==> config.mk <==
export PLATFORM = asap7
export DESIGN_NAME = dac_serial_tx
export DESIGN_NICKNAME = d
export VERILOG_FILES = /design/src/rtl/dac_serial_tx.sv
export SDC_FILE = /design/constraint.sdc
export NUM_CORES = 1
export LEC_CHECK = 0
export BUFFER_PORTS_ARGS = -buffer_cell BUFx2_ASAP7_75t_R
export CAP_MARGIN = 10
export CORE_ASPECT_RATIO = 1.1
export CORE_UTILIZATION = 61
export CORNER = WC
export DETAILED_ROUTE_END_ITERATION = 8
export PLACE_DENSITY_LB_ADDON = 0.15
export RECOVER_POWER = 25
export SLEW_MARGIN = 20
export SYNTH_ARGS = -nofsm -noshare
export SYNTH_HDL_FRONTEND = slang
export SYNTH_SLANG_ARGS = --single-unit
==> constraint.sdc <==
# times in ps, capacitances in fF
create_clock -name clk -period 1055 [get_ports clk]
set_clock_uncertainty 5 [all_clocks]
set_input_delay 158.25 -clock clk [delete_from_list [all_inputs] [get_ports clk]]
set_output_delay 158.25 -clock clk [all_outputs]
set_load 3 [all_outputs]
==> src/rtl/dac_serial_tx.sv <==
// dac_serial_tx
//
// Serial transmitter for a 12-bit SPI-style DAC (DAC121S101 class,
// SYNC/SCLK/DIN with a 16-bit frame). A parallel sample is accepted on a
// start strobe. It is shifted out MSB-first as {2'b00, pd, din'}, and
// completion is reported with a one-cycle done_tick.
//
// Optional build macro: DAC_OFFSET_BINARY_EN
//   defined   : din is two's complement. It is sent as offset binary
//               (MSB inverted).
//   undefined : din is sent unchanged (straight binary).
//
// Parameters
//   DATA_W   sample width (frame is DATA_W+4 bits)
//   CLK_DIV  clk cycles per SCLK half-period (>= 1)
//   CS_HOLD  clk cycles cs_n stays high after a frame before done (>= 1)
//
// Ports
//   clk        system clock
//   reset      asynchronous, active-low reset
//   start      transmit request, sampled only while idle
//   din        sample to send
//   pd         DAC power-down mode bits (00 = normal)
//   sclk       serial clock to the DAC, idles high
//   cs_n       frame select (SYNC), active low
//   sdata      serial data, MSB first
//   busy       high from accept until done_tick
//   done_tick  one-cycle pulse at the end of a frame

module dac_serial_tx #(
    parameter int DATA_W  = 12,
    parameter int CLK_DIV = 4,
    parameter int CS_HOLD = 2
) (
    input  logic              clk,
    input  logic              reset,
    input  logic              start,
    input  logic [DATA_W-1:0] din,
    input  logic [1:0]        pd,
    output logic              sclk,
    output logic              cs_n,
    output logic              sdata,
    output logic              busy,
    output logic              done_tick
);

    localparam int FRAME_W = DATA_W + 4;
    localparam int EDGES   = 2 * FRAME_W;
    localparam int DIV_W   = $clog2(CLK_DIV) + 1;
    localparam int HALF_W  = $clog2(EDGES) + 1;
    localparam int HOLD_W  = $clog2(CS_HOLD) + 1;

    localparam logic [DIV_W-1:0]  DIV_LAST  = DIV_W'(CLK_DIV - 1);
    localparam logic [HALF_W-1:0] HALF_LAST = HALF_W'(EDGES - 1);
    localparam logic [HOLD_W-1:0] HOLD_LAST = HOLD_W'(CS_HOLD - 1);

    typedef enum logic [1:0] {
        IDLE,
        SHIFT,
        HOLD
    } state_t;

    state_t              state, state_next;
    logic [FRAME_W-1:0]  shreg, shreg_next;
    logic [DIV_W-1:0]    div_cnt, div_next;
    logic [HALF_W-1:0]   half_cnt, half_next;
    logic [HOLD_W-1:0]   hold_cnt, hold_next;
    logic                sclk_next;
    logic                cs_n_next;
    logic                busy_next;
    logic                done_next;
    logic [DATA_W-1:0]   din_conv;

`ifdef DAC_OFFSET_BINARY_EN
    // Two's complement to offset binary: flipping the sign bit maps the most
    // negative code to 0x000 and zero to mid-scale.
    assign din_conv = {~din[DATA_W-1], din[DATA_W-2:0]};
`else
    assign din_conv = din;
`endif

    // The frame MSB is always presented on sdata. Clearing the shift register
    // at the end of a frame, or on reset, parks sdata at 0.
    assign sdata = shreg[FRAME_W-1];

    // State and output registers. Every output is a flop, so there is no
    // combinational path from the inputs to the DAC pins.
    always_ff @(posedge clk or negedge reset) begin
        if (!reset) begin
            state     <= IDLE;
            shreg     <= '0;
            div_cnt   <= '0;
            half_cnt  <= '0;
            hold_cnt  <= '0;
            sclk      <= 1'b1;
            cs_n      <= 1'b1;
            busy      <= 1'b0;
            done_tick <= 1'b0;
        end else begin
            state     <= state_next;
            shreg     <= shreg_next;
            div_cnt   <= div_next;
            half_cnt  <= half_next;
            hold_cnt  <= hold_next;
            sclk      <= sclk_next;
            cs_n      <= cs_n_next;
            busy      <= busy_next;
            done_tick <= done_next;
        end
    end

    // Next-state logic. half_cnt counts SCLK edges already produced in the
    // frame, so the edge about to happen is number half_cnt+1. Odd edges fall
    // and the DAC samples on them. Even edges rise and advance the data. The
    // last even edge closes the frame together with cs_n.
    always_comb begin
        state_next = state;
        shreg_next = shreg;
        div_next   = div_cnt;
        half_next  = half_cnt;
        hold_next  = hold_cnt;
        sclk_next  = sclk;
        cs_n_next  = cs_n;
        busy_next  = busy;
        done_next  = 1'b0;

        case (state)
            IDLE: begin
                if (start) begin
                    shreg_next = {2'b00, pd, din_conv};
                    cs_n_next  = 1'b0;
                    sclk_next  = 1'b1;
                    busy_next  = 1'b1;
                    div_next   = '0;
                    half_next  = '0;
                    state_next = SHIFT;
                end
            end

            SHIFT: begin
                if (div_cnt == DIV_LAST) begin
                    div_next = '0;
                    if (!half_cnt[0]) begin
                        sclk_next = 1'b0;
                        half_next = half_cnt + 1'b1;
                    end else if (half_cnt == HALF_LAST) begin
                        sclk_next  = 1'b1;
                        cs_n_next  = 1'b1;
                        shreg_next = '0;
                        half_next  = '0;
                        hold_next  = '0;
                        state_next = HOLD;
                    end else begin
                        sclk_next  = 1'b1;
                        shreg_next = {shreg[FRAME_W-2:0], 1'b0};
                        half_next  = half_cnt + 1'b1;
                    end
                end else begin
                    div_next = div_cnt + 1'b1;
                end
            end

            HOLD: begin
                if (hold_cnt == HOLD_LAST) begin
                    done_next  = 1'b1;
                    busy_next  = 1'b0;
                    hold_next  = '0;
                    state_next = IDLE;
                end else begin
                    hold_next = hold_cnt + 1'b1;
                end
            end

            default: begin
                state_next = IDLE;
            end
        endcase
    end

endmodule
==> impl_results.md, run 1 <==
- CTS tree: done
- Crit path top cell by count: INVx1
- Worst-margin pin slew: 226 ps
- Nets: 232
- Total gr overflow: 0
- Most frequent cells in the layout: DFFASRHQNx1, TIEHIx1, NAND2x1
- Initial core utilization: 63.2%
- Worst Reg2Reg Path Length in Cells: 6
- Post-Place Cells: 256
- TritonCTS sink count: 33
- Post-route ant nets: 0
- Yosys reg bits: 33
- Max frequency: 1930 MHz
- FF-to-FF setup slack: 538 ps
- Non-filler cells in the finished layout: 262
- Min Tclk post-route: 517 ps
- Hold Crit Endpoint: busy
- Fillers: 209
- Cells along the critical path: INVx1, NAND2x1, OAI21x1, BUFx2, INVx1, AOI21x1
- Distinct cells, synth: 24
- Via count: 1606
- Core Region: 39.2 um2
- Setup tns final: 0 ps
- Hold Crit Start: busy
- Req. time, crit path: 1092 ps
- Worst vdd ir: 0.312 mV
- CP max-delay cell: DFFASRHQNx1
- Clock Tree Buf Depth: 2
- DR iter-0 viols: 33
- Top delay family on crit path: buffers and inverters
- CTS Hold Buffers Added: 0
- Seq/Total Area, Yosys: 50.5%
- Hold Path Class: reg2reg
- Area Growth Syn to Fin: 16.1%
- PD cells: 1320 nW/um2
- Hold Slack: 78.0 ps
- Arr. time, crit path: 554 ps
- Crit-path max cell delay: 130 ps
- Fraction of registers with async set/reset: 100%
- Slew Limit Headroom: 29.5%
- Postcts setup bufs: 0
- Leakage: 321 nW
- Number of setup violations in the final report: 0
- RSZ-0062 raised after global routing: no
- Syn Area/Cell: 0.149 um2
- GRT Total Usage: 7.71%
- Routability Congestion: 0.486
- Port Buf Inserts: 21
- Total iterations of the first detailed-routing run: 3
- Root Driver: BUFx2
- Clock transition at path regs: 42 ps
- Num rows: 24
- Vias in the first global route: 1524
- Hold Violations, Final: 0
- Yosys warns: 1
- ANT cells: 0
- Post-Synthesis Cells: 166
- CTS buffer count: 5
- Reg2reg start: state[0]
- Pin count of the biggest net entering global routing: 34
- Die area: 70.1 um2
- Die height: 8.69 um
- Tcrit/Tclk final: 49.0%
- DP Wirelength: 294 um
- DR vias/cell: 6.13
- CP Launch Type: register
- Mapped Area: 24.8 um2
- Outcome: completed
- WL/cell: 1.57 um
- WP buf/inv: 3
- First-pass GRT wire length: 678 um
- CP max FO: 31
- PostCTS Resize Cnt: 0
- WP depth: 6
- DRC viols: 0
- Tot Pwr: 0.0381 mW
- Die width: 8.08 um
- Routed WL: 412 um
- Prevailing post-synth register cell: DFFASRHQNx1
- Share of cells above drive strength 1: 32.7%
- Top Ports: 22
- Crit Path Category: reg2reg
- RR Endpoint: half_cnt[0]
- Max-Cap Viols: 0
- Hold depth: 1
- Final Max Slew Viols: 0
- CTS H-tree depth: 2
- Crit. End Element: register
- Clock Latency Late Sink: 75 ps
==> worst max-delay path by stage <==
stage / start / end
after global routing: state[0] / half_cnt[0]
after global placement: state[0] / shreg[10]
after detailed placement: state[0] / half_cnt[0]
after CTS: state[0] / half_cnt[0]
after floorplan: state[0] / shreg[15]
final: state[0] / half_cnt[0]
==> worst register-to-register path, stage by stage (launching register included) <==
cell and delay [ps]:
DFFASRHQNx1 130, INVx1 55, NAND2x1 50, OAI21x1 31, BUFx2 106, INVx1 77
AOI21x1 33
==> sequential cells by signal (all words and copies together), names as in the netlist <==
| register | count |
|---|---|
| cs_n | 1 |
| busy | 1 |
| state | 2 |
| hold_cnt | 2 |
| div_cnt | 3 |
| shreg | 16 |
| half_cnt | 6 |
| done_tick | 1 |
| sclk | 1 |
==> synth_stat cells (3+ instances only) <==
library cell,n,area (um2)
DFFASRHQNx1,33,12.5
BUFx2,9,0.656
OR3x1,3,0.262
NOR2x1,3,0.262
OAI21x1,5,0.583
AO21x1,5,0.437
AND2x2,5,0.437
NAND2x1,32,2.80
INVx1,15,0.656
OR5x1,3,0.350
OA211x2,17,1.98
OA21x2,16,1.63
AND3x1,4,0.350
OR4x1,3,0.306
==> stage by stage <==
stage | cell area, um2 | utilization (%) | worst slack, ps
2_1_floorplan | 26.2 | - | 640
3_3_place_gp | 28.2 | 72.0 | 551
3_5_place_dp | 28.2 | 72.0 | 539
4_1_cts | 28.8 | 73.4 | 537
5_1_grt | 28.8 | 73.4 | 512
6_report | 28.8 | 73.4 | 538
==> metal layers <==
layer  GRT usage, %  vias up  wire (um)
M7                0        -          0
M4             1.92       21         27
M5             4.05        0         19
M2             15.8      867        145
M3             16.0       96        220
M1                -      622          -
M6                0        0          0
==> cells by family (layout without fill, tap and decap cells) <==
group | after synthesis | count (layout) | share of synthesized area, %
and+or+nand+nor | 54 | 54 | 19.8
AOI/OAI and AO/OA | 48 | 48 | 21.4
DFF | 33 | 33 | 50.5
buffers and inverters | 28 | 44 | 6.82
xor gates and xnor gates | 2 | 2 | 1.29
other | 1 | 33 | 0.176
==> area by class of cell <==
class / instances / area, um2 / share of cell area [%]
well taps: 48 / 1.40 / 4.86
flip-flops and latches: 33 / 12.5 / 43.5
clock buffers: 6 / 0.569 / 1.98
repair buffers: 22 / 1.60 / 5.57
tie cells: 33 / 1.44 / 5.02
multi-input cells: 104 / 10.5 / 36.6
inverters: 16 / 0.714 / 2.48
==> where the power goes <==
part / leakage [nW] / switching (mW) / internal, mW
sequential: 80.2 / 0 / 0.0202
combinational: 232 / 0.00139 / 0.000604
clock: 8.96 / 0.00870 / 0.00689
No activity file was read; power rests on OpenSTA's default activity.
==> run 2: changes to the inputs <==
CORE_UTILIZATION = 58   (was 61)
clock period = 520 ps   (was 1055 ps; I/O delays follow)
==> impl_results.md, run 2 (synthesis gave the netlist of run 1 again) <==
- Outcome: completed
- PostCTS Resize Cnt: 0 (unchanged)
- Final core utilization: 71.0% (-2.5 points)
- DRC viols: 0 (unchanged)
- Top delay family on crit path: simple AND/OR/NAND/NOR gates
- First-pass GRT wire length: 698 um (+2.9%)
- Initial core utilization: 59.6% (-3.6 points)
- Worst Reg2Reg Path Length in Cells: 5 (-1)
- Reg2reg start: state[1]
- CTS Hold Buffers Added: 0 (unchanged)
- Leakage: 336 nW (+4.4%)
- M4 WL: 31 um (+15%)
- Share of cells above drive strength 1: 34.5% (+1.8 points)
- Core Region: 41.6 um2 (+6.0%)
- WL/cell: 1.51 um (-3.7%)
- CTS tree: done
- Root Driver: BUFx2
- Area Growth Syn to Fin: 19.0%
- Routability Congestion: 0.489 (+0.76%)
- M3 wire length: 219 um (-0.45%)
- Min Tclk post-route: 435 ps (-81.5 ps)
- Hold Slack: 24.7 ps (-53.3 ps)
- Most frequent cells in the layout: DFFASRHQNx1, TIEHIx1, NAND2x1
- Max-Cap Viols: 0 (unchanged)
- M2 Routed Length: 143 um (-1.4%)
- CP max-delay cell: DFFASRHQNx1
- Req. time, crit path: 565 ps (-528 ps)
- Clock Latency Late Sink: 76 ps (about the same)
- Tcrit/Tclk final: 83.7% (+35 points)
- Final instance area: 29.5 um2 (+2.5%)
- Hold Crit Endpoint: shreg[0]
- Via count: 1652 (+2.9%)
- GRT Total Usage: 7.65% (-0.063 points)
- CTS H-tree depth: 2 (unchanged)
- Crit path top cell by count: OR5x1
- Area post-placement: 28.6 um2 (+1.3%)
- Max reg flops: 16 (unchanged)
- CP Launch Type: register
- Top reg by flops: shreg
- Arr. time, crit path: 480 ps (-74 ps)
- Max frequency: 2300 MHz (+19%)
- Top sig layer: M5
- Setup tns final: 0 ps (unchanged)
- Setup ws final: 84.6 ps (-454 ps)
- Post-route ant nets: 0 (unchanged)
- Cells along the critical path: INVx2, OR5x1, OR5x1, XOR2x2, AND2x4
- Pin count of the biggest net entering global routing: 34 (unchanged)
- Routed WL: 409 um (-0.73%)
- Hold Violations, Final: 0 (unchanged)
- Total iterations of the first detailed-routing run: 2 (-1)
- Crit-path max cell delay: 124 ps (-6 ps)
- Worst vdd ir: 0.897 mV (+190%)
- Hold depth: 2 (+1)
- Slew Limit Headroom: 28.1% (-1.4 points)
- Clock transition at path regs: 48 ps (+6 ps)
- Nets: 236 (+1.7%)
- CTS buffer count: 5 (unchanged)
- Clock Tree Buf Depth: 2 (unchanged)
- Pre-CTS setup slack: 90.1 ps (-449 ps)
- Crit Path Category: reg2reg
- TritonCTS sink count: 33 (unchanged)
- Hold Path Class: in2reg
- DR iter-0 viols: 46 (+39%)
- Die area: 72.9 um2 (+3.9%)
- Die width: 8.23 um (+1.9%)
- Num rows: 25 (+4.2%)
- Die height: 8.86 um (+2.0%)
- Total gr overflow: 0 (unchanged)
- ANT cells: 0 (unchanged)
- Final Max Slew Viols: 0 (unchanged)
- Hold Crit Start: din[0]
- RSZ-0062 raised after global routing: no
- Regs by FF count: shreg x16, half_cnt x6, div_cnt x3
- Vias in the first global route: 1600 (+5.0%)
- Worst-margin pin slew: 230 ps (+4.60 ps)
- WP depth: 5 (-1)
- Postcts setup bufs: 0 (unchanged)
- Top Ports: 22 (unchanged)
- DR vias/cell: 6.12 (-0.18%)
- RR Endpoint: half_cnt[4]
- Fillers: 212 (+1.4%)
- FF-to-FF setup slack: 85 ps (-454 ps)
- Number of setup violations in the final report: 0 (unchanged)
- CP max FO: 6 (-81%)
- DP Wirelength: 294 um (-0.20%)
- Port Buf Inserts: 21 (unchanged)
- Crit. End Element: register
- PD cells: 2990 nW/um2 (+130%)
- WP buf/inv: 1 (-2)
run 2: final cells by class:
| cell class | instances | area, um2 | share of cell area, % |
|---|---|---|---|
| flip-flops and latches | 33 | 12.5 | 42.4 |
| multi-input cells | 104 | 10.5 | 35.7 |
| repair buffers | 26 | 1.91 | 6.48 |
| well taps | 50 | 1.46 | 4.94 |
| tie cells | 33 | 1.44 | 4.89 |
| clock buffers | 8 | 0.919 | 3.11 |
| inverters | 16 | 0.714 | 2.42 |
run 2: worst max path at each step:
stage                        start     endpoint  slack, ps
after global routing      state[1]  half_cnt[4]         77
after floorplan           state[0]    shreg[15]        105
after global placement    state[1]  half_cnt[4]         98
after CTS                 state[1]  half_cnt[4]         86
final                     state[1]  half_cnt[4]         85
after detailed placement  state[1]  half_cnt[4]         90
run 2: metrics by stage:
stage	power [mW]	instances
2_1_floorplan	0.0438	198
3_3_place_gp	0.0465	262
3_5_place_dp	0.0465	262
4_1_cts	0.0888	270
5_1_grt	0.0911	270
6_report	0.0881	270
run 2: routing by layer:
| layer | up-vias | track usage [%] |
|---|---|---|
| M3 | 91 | 15.9 |
| M4 | 21 | 2.76 |
| M6 | 0 | 0 |
| M7 | - | 0 |
| M2 | 908 | 16.1 |
| M5 | 0 | 2.64 |
| M1 | 632 | - |
run 2: report_power, final:
group          total, mW  switching [mW]  internal [mW]  leakage [nW]
Clock             0.0429          0.0188         0.0240          15.6
Sequential        0.0410               0         0.0409          80.2
Combinational    0.00432         0.00285        0.00123           240
Total             0.0881          0.0217         0.0661           336
run 2: worst reg2reg max path: stages (launching register included):
cell	delay, ps
DFFASRHQNx1	124
INVx2	26
OR5x1	94
OR5x1	81
XOR2x2	55
AND2x4	26
